[src/rtl/punc_mem_defs.sv]
// Shared state encoding and defaults for the PUnC memory access sequencer.
package punc_mem_defs;

  typedef enum logic [2:0] {
    StIdle = 3'd0,
    StReq  = 3'd1,
    StWait = 3'd2,
    StDone = 3'd3,
    StErr  = 3'd4
  } state_e;

  localparam int unsigned DefaultTimeout = 15;

  function automatic logic st_busy(state_e s);
    return s != StIdle;
  endfunction

  function automatic logic st_counting(state_e s);
    return (s == StReq) || (s == StWait);
  endfunction

endpackage

[src/rtl/punc_mem_timeout.sv]
// Cycle counter for the REQ+WAIT phase; expire_o flags the last allowed cycle.
module punc_mem_timeout #(
  parameter int unsigned Timeout = punc_mem_defs::DefaultTimeout
) (
  input  logic clk_i,
  input  logic rst_ni,
  input  logic clr_i,
  input  logic en_i,
  output logic expire_o
);

  localparam int unsigned CntW = (Timeout > 2) ? $clog2(Timeout) : 1;
  localparam logic [CntW-1:0] LastCnt = CntW'(Timeout - 1);

  logic [CntW-1:0] cnt_q, cnt_d;

  always_comb begin
    cnt_d = cnt_q;
    if (clr_i) begin
      cnt_d = '0;
    end else if (en_i) begin
      cnt_d = cnt_q + CntW'(1);
    end
  end

  always_ff @(posedge clk_i or negedge rst_ni) begin
    if (!rst_ni) begin
      cnt_q <= '0;
    end else begin
      cnt_q <= cnt_d;
    end
  end

  assign expire_o = en_i && (cnt_q == LastCnt);

endmodule

[src/rtl/punc_mem_seq.sv]
// Sequencer turning level-held PUnC read/write strobes into a req/gnt/rvalid
// memory transaction, with registered read data, done pulse and timeout abort.
module punc_mem_seq
  import punc_mem_defs::*;
#(
  parameter int unsigned AddrW   = 16,
  parameter int unsigned DataW   = 16,
  parameter int unsigned Timeout = DefaultTimeout
) (
  input  logic             clk_i,
  input  logic             rst_ni,
  input  logic             cpu_rd_i,
  input  logic             cpu_wr_i,
  input  logic [AddrW-1:0] cpu_addr_i,
  input  logic [DataW-1:0] cpu_wdata_i,
  output logic             cpu_done_o,
  output logic             cpu_err_o,
  output logic [DataW-1:0] cpu_rdata_o,
  output logic             busy_o,
  output logic             err_sticky_o,
  input  logic             err_clr_i,
  output logic             mem_req_o,
  output logic             mem_we_o,
  output logic [AddrW-1:0] mem_addr_o,
  output logic [DataW-1:0] mem_wdata_o,
  input  logic             mem_gnt_i,
  input  logic             mem_rvalid_i,
  input  logic [DataW-1:0] mem_rdata_i
);

  state_e           state_q;
  logic             mem_req_q;
  logic             mem_we_q;
  logic [AddrW-1:0] mem_addr_q;
  logic [DataW-1:0] mem_wdata_q;
  logic             cpu_done_q;
  logic             cpu_err_q;
  logic [DataW-1:0] cpu_rdata_q;
  logic             illegal_q;
  logic             err_sticky_q;
  logic             expire;

  punc_mem_timeout #(
    .Timeout (Timeout)
  ) u_timeout (
    .clk_i    (clk_i),
    .rst_ni   (rst_ni),
    .clr_i    (state_q == StIdle),
    .en_i     (st_counting(state_q)),
    .expire_o (expire)
  );

  always_ff @(posedge clk_i or negedge rst_ni) begin
    if (!rst_ni) begin
      state_q      <= StIdle;
      mem_req_q    <= 1'b0;
      mem_we_q     <= 1'b0;
      mem_addr_q   <= '0;
      mem_wdata_q  <= '0;
      cpu_done_q   <= 1'b0;
      cpu_err_q    <= 1'b0;
      cpu_rdata_q  <= '0;
      illegal_q    <= 1'b0;
      err_sticky_q <= 1'b0;
    end else begin
      cpu_done_q <= 1'b0;
      cpu_err_q  <= 1'b0;
      // Clear first so a same-cycle error set below takes priority.
      if (err_clr_i) begin
        err_sticky_q <= 1'b0;
      end

      unique case (state_q)
        StIdle: begin
          if (cpu_rd_i || cpu_wr_i) begin
            mem_addr_q  <= cpu_addr_i;
            mem_wdata_q <= cpu_wdata_i;
            mem_we_q    <= cpu_wr_i;
            illegal_q   <= cpu_rd_i && cpu_wr_i;
            mem_req_q   <= 1'b1;
            state_q     <= StReq;
          end
        end

        StReq: begin
          if (mem_gnt_i) begin
            mem_req_q <= 1'b0;
            if (mem_we_q) begin
              cpu_done_q <= 1'b1;
              cpu_err_q  <= illegal_q;
              state_q    <= StDone;
            end else begin
              state_q <= StWait;
            end
          end else if (expire) begin
            mem_req_q  <= 1'b0;
            cpu_done_q <= 1'b1;
            cpu_err_q  <= 1'b1;
            state_q    <= StErr;
          end
        end

        StWait: begin
          if (mem_rvalid_i) begin
            cpu_rdata_q <= mem_rdata_i;
            cpu_done_q  <= 1'b1;
            cpu_err_q   <= illegal_q;
            state_q     <= StDone;
          end else if (expire) begin
            cpu_done_q <= 1'b1;
            cpu_err_q  <= 1'b1;
            state_q    <= StErr;
          end
        end

        StDone: begin
          if (illegal_q) begin
            err_sticky_q <= 1'b1;
          end
          state_q <= StIdle;
        end

        StErr: begin
          err_sticky_q <= 1'b1;
          state_q      <= StIdle;
        end

        default: begin
          mem_req_q <= 1'b0;
          state_q   <= StIdle;
        end
      endcase
    end
  end

  assign busy_o       = st_busy(state_q);
  assign cpu_done_o   = cpu_done_q;
  assign cpu_err_o    = cpu_err_q;
  assign cpu_rdata_o  = cpu_rdata_q;
  assign err_sticky_o = err_sticky_q;
  assign mem_req_o    = mem_req_q;
  assign mem_we_o     = mem_we_q;
  assign mem_addr_o   = mem_addr_q;
  assign mem_wdata_o  = mem_wdata_q;

endmodule

[config.mk]
export PLATFORM = ihp-sg13g2
export DESIGN_NAME = punc_mem_seq
export DESIGN_NICKNAME = d
export VERILOG_FILES = /design/src/rtl/punc_mem_defs.sv /design/src/rtl/punc_mem_timeout.sv /design/src/rtl/punc_mem_seq.sv
export SDC_FILE = /design/constraint.sdc
export NUM_CORES = 1
export LEC_CHECK = 0
export ABC_AREA = 1
export BUFFER_PORTS_ARGS = -buffer_cell sg13g2_buf_2
export CAP_MARGIN = 5
export CORE_ASPECT_RATIO = 1.25
export CORE_UTILIZATION = 50
export CTS_BUF_LIST = sg13g2_buf_8
export DETAILED_ROUTE_END_ITERATION = 7
export HOLD_SLACK_MARGIN = 0.15
export PLACE_DENSITY = 0.83
export SLEW_MARGIN = 10
export SYNTH_ARGS = -nofsm -noshare
export SYNTH_HDL_FRONTEND = slang
export SYNTH_SLANG_ARGS = --single-unit
[constraint.sdc]
create_clock -name clk_i -period 1.1 [get_ports clk_i]
set_input_delay 0 -clock clk_i [delete_from_list [all_inputs] [get_ports clk_i]]
set_output_delay 0 -clock clk_i [all_outputs]
set_load 0.02 [all_outputs]
* After elaboration in Yosys (flattened, before gate mapping)
Index checks and enable logic that the tools add are counted.
W data, S select, Z words.
** Word-level totals
- Bits in read-only memories :: 0
- Input port bits :: 55
- Memories kept :: 0
- Output and inout bits :: 54
- Word-level logic and storage cells :: 55
- Bits in latches :: 0
- Register bits after elaboration :: 61
- Bits in writable memories :: 0
** Operators by class
- Magnitude comparators :: 0
- Add/sub/neg operators :: 1
- Bitwise gates (word level) :: 1
- Multipliers :: 0
- Shift operators :: 0
- Mux-type cells :: 24
- Divide/modulo/power cells :: 0
- Equality and inequality tests :: 7
- Reduce and logical (&&, ||, !) cells :: 11
** Operators by type and width (count)
- $mux W1 :: 13
- $mux W3 :: 4
- $pmux W3 S3 :: 1
- $mux W4 :: 2
- $eq A3 B2 Y1 const B :: 2
- $pmux W1 S2 :: 3
- $add A4 B1 Y4 const B :: 1
- $eq A4 B4 Y1 const B :: 1
- $reduce_and A2 Y1 :: 2
- $eq A3 B1 Y1 const B :: 1
- $eq A3 B3 Y1 const B :: 1
- $logic_not A3 Y1 :: 1
- $ne A3 B3 Y1 const B :: 1
- $pmux W1 S3 :: 1
- $reduce_and A3 Y1 :: 1
- $reduce_bool A3 Y1 :: 1
- $reduce_or A3 Y1 :: 1
- $logic_and A1 B1 Y1 :: 2
- $logic_or A1 B1 Y1 :: 2
- $ne A2 B2 Y1 const B :: 1
- $reduce_bool A2 Y1 :: 1
- $not A1 Y1 :: 1

* Depth between registers and ports, before layout
Gate-level depths: netlist of run 1.
- Depth after elaboration :: 6
- Gate-level depth with buffers :: 8
- Gate-level depth less buffers :: 8

* By module
Synthesis of run 1 repeated with hierarchy kept, for this count alone.
** Unflattened totals
- Cell total of the unflattened synthesis :: 181
- Area, all modules :: 4536.0 um^2
** By module, submodules not included
- punc_mem_seq :: times used 1, area an instance 4178.6 um^2, seq. area each 2792.4 um^2, cells an instance 160
- punc_mem_timeout :: times used 1, area an instance 357.4 um^2, seq. area each 196.0 um^2, cells an instance 21

* Worst setup path after synthesis of run 1
Ideal clock, no wire load.
- Kind :: register to register
- Start point :: reg state_q[2]
- End point :: reg mem_addr_q[0], in the netlist mem_addr_o[0]
- Clock period less this slack :: 0.974 ns
- Data arrival time :: 0.852 ns
- Data required time :: 0.978 ns
- Setup time :: 0.122 ns
- Slack :: 0.126 ns
- Cell stages (with the launch flop) :: 7
- Path buffers :: 2
- Cell sequence :: dfrbpq_1 > nor2_2 > nand2_2 > nor2b_2 > buf_8 > buf_8 > mux2_1
** Between the ends
- Cells in the longest elaborated chain, start to end :: 2
** Ends and longest elaborated chain
- start: declaration :: line punc_mem_seq.sv:31 : state_e state_q;
- start signal: assignment :: line punc_mem_seq.sv:55 : state_q <= StIdle;
- start signal: assignment :: line punc_mem_seq.sv:81 : state_q <= StReq;
- start signal: assignment :: line punc_mem_seq.sv:91 : state_q <= StDone;
- $logic_not A3 Y1 :: line punc_mem_seq.sv:73 : unique case (state_q)
- $reduce_and A2 Y1 (no source line)
- end signal: assignment :: line punc_mem_seq.sv:76 : mem_addr_q <= cpu_addr_i;
- end: declaration :: line punc_mem_seq.sv:34 : logic [AddrW-1:0] mem_addr_q;
No other way between the ends.
A chain may end at the register's enable or synchronous reset.

* Final worst setup path of run 1
- Start point :: reg state_q[2]
- End point :: reg mem_addr_q[7], in the netlist mem_addr_o[7]
Same word-level chain as after synthesis.

==> results of run 1 <==
[sequential cells by signal (all words and copies together), names as in the netlist]
name	flops
cpu_rdata_o	16
mem_req_o	1
state_q	3
err_sticky_o	1
mem_wdata_o	16
illegal_q	1
mem_addr_o	16
cpu_err_o	1
mem_we_o	1
cpu_done_o	1
u_timeout.cnt_q	4
[worst reg2reg max path: stages, from the launching register on]
cell,delay [ns]
dfrbpq_2,0.21
nor2_2,0.11
nand2_2,0.07
nor2b_2,0.07
buf_8,0.10
buf_1,0.15
mux2_1,0.20
[through the flow]
step           hold WS [ns]  TNS [ns]  cells  setup WS [ns]  cell area (µm²)
2_1_floorplan        0.0970         0    187          0.126             4560
3_3_place_gp          0.189         0    311         0.0607             5610
3_5_place_dp          0.192         0    311        0.00368             5610
4_1_cts               0.290         0    386       0.000422             6920
5_1_grt               0.315  -0.00537    388       -0.00537             6950
6_report              0.291         0    388         0.0733             6950
[timing repair]
action / 4_1_cts / 5_1_grt
hold buffers: 55 / 0
endpoints found under the setup margin: 0 / 21
setup buffers: 0 / 2
resized for setup: 0 / 5
hold endpoints to repair: 67 / 0
[metal layers]
layer | part of all wire [%] | GRT usage [%] | vias to the layer above
Metal1 | - | - | 1077
Metal2 | 61 | 25.1 | 897
Metal3 | 37 | 11.8 | 27
Metal4 | 1.5 | 0 | 0
Metal5 | 0 | 0 | -
[synthesized netlist by cell type (3+ instances only)]
cell type / n / area [µm²]
mux2_2: 6 / 120
nor3_1: 4 / 36.3
nor2b_1: 3 / 27.2
inv_1: 14 / 76.2
buf_8: 5 / 118
dfrbpq_1: 61 / 2990
o21ai_1: 5 / 45.4
a21oi_1: 3 / 27.2
mux2_1: 42 / 762
nand2_2: 3 / 32.7
nand2_1: 18 / 131
nor2_1: 12 / 87.1
[kinds of logic (layout without fill, tap and decap cells)]
family,after synthesis,count (layout),share of synthesized area (%)
DFF,61,61,65.5
and+or+nand+nor,49,49,8.87
muxes,48,48,19.3
buffers and inverters,20,221,4.49
AOI/OAI and AO/OA,9,9,1.83
[power by group through the flow]
| stage | clock (mW) | combinational, mW | sequential, mW |
|---|---|---|---|
| after floorplan | 0 | 1.28 | 5.32 |
| after global placement | 0 | 2.76 | 4.81 |
| after detailed placement | 0 | 2.84 | 4.84 |
| after CTS | 1.75 | 2.98 | 4.83 |
| after global routing | 1.85 | 3.22 | 4.92 |
| final | 1.73 | 2.99 | 4.83 |
[area by class of cell]
| cell class | instances | area (µm²) | area share [%] |
|---|---|---|---|
| Multi-Input combinational cell | 106 | 1370 | 19.8 |
| Clock buffer | 17 | 401 | 5.77 |
| Timing Repair Buffer | 186 | 2080 | 30.0 |
| Clock inverter | 3 | 16.3 | 0.235 |
| Inverter | 15 | 87.1 | 1.25 |
| Sequential cell | 61 | 2990 | 43.0 |
[worst min path at each step]
stage                     depth (start not counted)  slack [ns]                     endpoint                  start
after CTS                                         2        0.29        mem_req_o$_DFFE_PN0P_  mem_req_o$_DFFE_PN0P_
after global routing                              2        0.31        mem_req_o$_DFFE_PN0P_  mem_req_o$_DFFE_PN0P_
after global placement                            2        0.19   mem_wdata_o[6]$_DFFE_PN0P_         cpu_wdata_i[6]
after floorplan                                   0         0.1         cpu_done_o$_DFF_PN0_                 rst_ni
final                                             2        0.29        mem_req_o$_DFFE_PN0P_  mem_req_o$_DFFE_PN0P_
after detailed placement                          2        0.19  mem_wdata_o[11]$_DFFE_PN0P_        cpu_wdata_i[11]
==> impl_metrics.csv, run 1 <==
group,metric,value,unit
detailed_routing,drt_first_pass_iters,4,
placed_design,routabilityCongestion,0.516,
pwr,p_comb_share,31.3,%
critical_path,slowest_delay,0.21,ns
critical_path,r2r-end,"mem_addr_o[7]$_DFFE_PN0P_",
yosys,synth_seq_cells,61,
placed_design,port-buffer-count,108,
floorplanning,die_x,120,µm
detailed_routing,drcViolationCount,0,
detailed_routing,routedWlPerCell,27.3,µm
detailed_routing,vias_per_cell,5.16,
layout,layout_common_cells,"buf_2, dfrbpq_1, dlygate4sd3_1",
yosys,syn_nets,242,
critical_path,slowest_stage,"dfrbpq_2",
critical_path,r2r_cells,6,
layout,areaGrowthSynthToFinish,52.4,%
pwr,total_power,9.56,mW
pwr,sw_frac_of_total,25.3,%
detailed_routing,drt_iter0_drc,179,
timing,max_freq,0.974,GHz
layout,drive_gt1_share,38.9,%
critical_path,r2r-start,"state_q[2]$_DFFE_PN0P_",
cts,cts_tree,"built",
outcome,outcome,"complete, but fails checks",
timing,relSlewSlack,90.8,%
detailed_routing,metal4_length,162,µm
cts,htree_levels,4,
pwr,p_sw,2.42,mW
detailed_routing,vias,2001,
critical_path,critPathLaunchType,"flop",
layout,layout_commonest_cell,"buf_2",
timing,finalCriticalPeriod,1.03,ns
cts,clock_sinks,61,
timing,drv_slew,0,
grt,first_global_vias,2199,
placed_design,detailed_place_hpwl,7350,µm
cts,cts_buffers,17,
critical_path,cp_max_fo,8,
floorplanning,initial_utilization,52.6,%
yosys,synth_ff_type,"dfrbpq_1",
yosys,seq_area_frac_synth,65.5,%
yosys,synth_warnings,1,
layout,fill_cells,300,
pwr,p_seq_share,50.5,%
critical_path,crit_chain,"nor2_2 -> nand2_2 -> nor2b_2 -> buf_8 -> buf_1 -> mux2_1",
cts,clockBufferDepth,2,
floorplanning,boundaryPins,109,
layout,final_nets,442,
critical_path,critical_path_class,"reg -> reg",
critical_path,cpLargestDelayFamily,"buffers and inverters",
timing,worst_pin_slew,0.231,ns
detailed_routing,metal2_length,6460,µm
critical_path,crit_cells,6,
grt,track_usage,8.84,%
timing,setup_viol,0,
cts,clk_pin_slew,0.03,ns
grt,grt_pass1_wl,16000,µm
yosys,syn_inst,187,
yosys,synth_cell_types,20,
detailed_routing,metal3_length,3960,µm
critical_path,cp-endpoint,"mem_addr_o[7]$_DFFE_PN0P_",
floorplanning,rows,27,
floorplanning,core,0.00867,mm²
critical_path,end_kind,"flop",
grt,antenna_found_initial,0,
critical_path,crit_arrival,1.12,ns
pwr,p_per_area,1380,mW/mm²
layout,diodes,0,
floorplanning,die-area,0.0171,mm²
pwr,ir_drop,13.0,mV
pwr,power.internal,7.14,mW
floorplanning,die_h,142,µm
detailed_routing,ant_nets,0,
hold_path,hp-class,"reg -> reg",
pwr,total_leakage_power,182,nW
grt,grt_max_degree,17,
timing,drv_fanout,1,
timing,fin_crit_sh,93.3,%
pwr,p_clk_share,18.1,%
cts,clk_latency,0.22,ns
outcome,violations,"max-fanout violations",
yosys,avgSynthCellArea,24.4,µm²
grt,overflow,0,
critical_path,path_buf_inv,2,
critical_path,crit_required,1.20,ns
timing,fin_skew,0.00298,ns
floorplanning,taps,0,
cts,cts_root_buffer,"buf_8",
yosys,netlist_area,0.00456,mm²
timing,hold_violations,0,
critical_path,cp-startpoint,"state_q[2]$_DFFE_PN0P_",
flow_run,maxCapViolCount,0,
detailed_routing,drt_wl_total,10600,µm
layout,final_util,80.2,%
critical_path,r2r_setup_slack,0.07,ns
Power figures use the tool's default switching activity.
==> run 2, diff against run 1 <==
--- a/config.mk
+++ b/config.mk
@@ -13,7 +13,7 @@
 export CTS_BUF_LIST = sg13g2_buf_8
 export DETAILED_ROUTE_END_ITERATION = 7
 export HOLD_SLACK_MARGIN = 0.15
-export PLACE_DENSITY = 0.83
+export PLACE_DENSITY = 0.85
 export SLEW_MARGIN = 10
 export SYNTH_ARGS = -nofsm -noshare
 export SYNTH_HDL_FRONTEND = slang
==> impl_metrics.csv, run 2 (synthesis gave the netlist of run 1 again) <==
group,metric,value,unit
outcome,outcome,"complete, but fails checks",
outcome,violations,"max-fanout violations",
detailed_routing,metal3_length,4030,µm
floorplanning,die_h,142,µm
critical_path,critPathLaunchType,"flop",
pwr,p_sw,2.51,mW
hold_path,hold_start,"mem_req_o$_DFFE_PN0P_",
critical_path,end_kind,"flop",
critical_path,crit_required,1.20,ns
cts,clk_pin_slew,0.03,ns
critical_path,r2r-start,"u_timeout.cnt_q[0]$_DFFE_PN0P_",
grt,metal4_usage,0,%
layout,layout_common_cells,"buf_2, dfrbpq_1, dlygate4sd3_1",
layout,layout_commonest_cell,"buf_2",
grt,gr-usage-metal3,12.1,%
timing,drv_slew,0,
grt,grt_max_degree,17,
floorplanning,taps,0,
critical_path,r2r-end,"state_q[1]$_DFFE_PN0P_",
critical_path,r2r_setup_slack,0.08,ns
floorplanning,initial_utilization,52.6,%
pwr,ir_drop,11.7,mV
detailed_routing,drt_wl_total,11200,µm
detailed_routing,ant_nets,0,
grt,overflow,0,
hold_path,hp-class,"reg -> reg",
critical_path,critical_path_class,"reg -> reg",
detailed_routing,vias,2086,
pwr,p_per_area,1390,mW/mm²
critical_path,cp_max_fo,3,
floorplanning,die-area,0.0171,mm²
pwr,p_seq_share,50.2,%
layout,final_area,0.00698,mm²
timing,max_freq,0.983,GHz
detailed_routing,vias_per_cell,5.42,
detailed_routing,metal2_length,6650,µm
timing,setup_viol,0,
grt,grt_use_metal2,26.9,%
placed_design,dpl-instance-area,0.00565,mm²
timing,rsz0062_at_grt,"no",
timing,setup_slack,0.0824,ns
layout,diodes,0,
hold_path,whs_endpoint,"mem_req_o$_DFFE_PN0P_",
cts,clock_sinks,61,
layout,drive_gt1_share,39.5,%
flow_run,maxCapViolCount,0,
placed_design,dpl_worst_slack,0.0346,ns
detailed_routing,metal4_length,516,µm
pwr,sw_frac_of_total,25.9,%
pwr,p_comb_share,31.7,%
cts,clockBufferDepth,2,
cts,cts_buffers,17,
timing,hold_violations,0,
grt,grt.busiest_layer,"Metal2",
critical_path,r2r_cells,7,
floorplanning,die_x,120,µm
timing,fin_crit_sh,92.5,%
detailed_routing,drt_iter0_drc,171,
placed_design,post-place-cells,309,
detailed_routing,routedWlPerCell,29.1,µm
timing,fin_hold_ws,0.290,ns
grt,antenna_found_initial,0,
grt,track_usage,9.31,%
pwr,total_leakage_power,183,nW
timing,finalCriticalPeriod,1.02,ns
hold_path,hold_depth,2,
timing,relSlewSlack,91.6,%
layout,final_cells,385,
detailed_routing,drt_first_pass_iters,4,
grt,grt_pass1_wl,16600,µm
layout,final_nets,439,
timing,drv_fanout,1,
floorplanning,rows,27,
layout,areaGrowthSynthToFinish,53.0,%
timing,fin_skew,0.00453,ns
placed_design,port-buffer-count,108,
timing,worst_pin_slew,0.211,ns
layout,fill_cells,284,
placed_design,detailed_place_hpwl,7230,µm
detailed_routing,drcViolationCount,0,
grt,first_global_vias,2217,
cts,clk_latency,0.22,ns
cts,htree_levels,4,
critical_path,crit_arrival,1.12,ns
pwr,p_clk_share,18.1,%
timing,setup_tns,0,ns
cts,cts_tree,"built",
pwr,power.internal,7.18,mW
placed_design,routabilityCongestion,0.531,
floorplanning,boundaryPins,109,
cts,cts_root_buffer,"buf_8",
floorplanning,core,0.00867,mm²
run 2: cell count changes in the layout (fill, tap and decap cells not counted):
| cell | previous run | this run |
|---|---|---|
| nand2_2 | 3 | 4 |
| buf_2 | 117 | 111 |
| inv_1 | 17 | 16 |
| buf_1 | 12 | 11 |
| dfrbpq_1 | 60 | 59 |
| nand2_1 | 18 | 17 |
| buf_8 | 18 | 21 |
| dfrbpq_2 | 1 | 2 |
| inv_2 | 0 | 1 |
| buf_4 | 1 | 2 |
run 2: layer usage:
metal	share of wire [%]	vias to the layer above
Metal1	-	1073
Metal5	0	-
Metal3	36	63
Metal4	4.6	0
Metal2	59	950
run 2: worst max path at each step:
stage                                        start                    endpoint  slack (ns)  cells after the start
finish              u_timeout.cnt_q[0]$_DFFE_PN0P_      state_q[1]$_DFFE_PN0P_        0.08                      7
global placement            state_q[2]$_DFFE_PN0P_  mem_addr_o[13]$_DFFE_PN0P_        0.08                      5
detailed placement          state_q[2]$_DFFE_PN0P_  mem_addr_o[15]$_DFFE_PN0P_        0.03                      5
global route                state_q[2]$_DFFE_PN0P_      state_q[1]$_DFFE_PN0P_        0.01                      6
floorplan                   state_q[2]$_DFFE_PN0P_   mem_addr_o[0]$_DFFE_PN0P_        0.13                      6
CTS                 u_timeout.cnt_q[0]$_DFFE_PN0P_      state_q[1]$_DFFE_PN0P_        0.02                      7
run 2: cell type report:
type	instances	area [µm²]	area share, %
Multi-Input combinational cell	106	1380	19.7
Clock buffer	17	401	5.74
Timing Repair Buffer	183	2110	30.2
Inverter	15	88.9	1.27
Sequential cell	61	2990	42.8
Clock inverter	3	16.3	0.234
run 2: repair_timing:
item,CTS,global route
endpoints found under the hold margin,65,0
setup endpoints to repair,0,13
hold buffers,55,0
setup buffers,0,1
resized for setup,0,6
run 2: per-stage QoR:
step / total power [mW] / utilization, %
finish: 9.69 / 80.5
floorplan: 6.60 / -
detailed placement: 7.72 / 65.1
global route: 10.1 / 80.5
global placement: 7.63 / 65.1
CTS: 9.60 / 80.3
run 2: power by group through the flow:
stage | Combinational (mW) | Sequential (mW) | Clock [mW]
final | 3.07 | 4.86 | 1.76
after global routing | 3.30 | 4.95 | 1.87
after CTS | 3.04 | 4.83 | 1.73
after detailed placement | 2.88 | 4.84 | 0
after global placement | 2.82 | 4.81 | 0
after floorplan | 1.28 | 5.32 | 0
run 2: worst max-delay path: stages (launching register included):
cell and delay (ns):
dfrbpq_1 0.19, inv_2 0.04, nand2_1 0.06, nor2_2 0.07, nand2_2 0.06, nand2_1 0.04, o21ai_1 0.05, dlygate4sd3_1 0.38
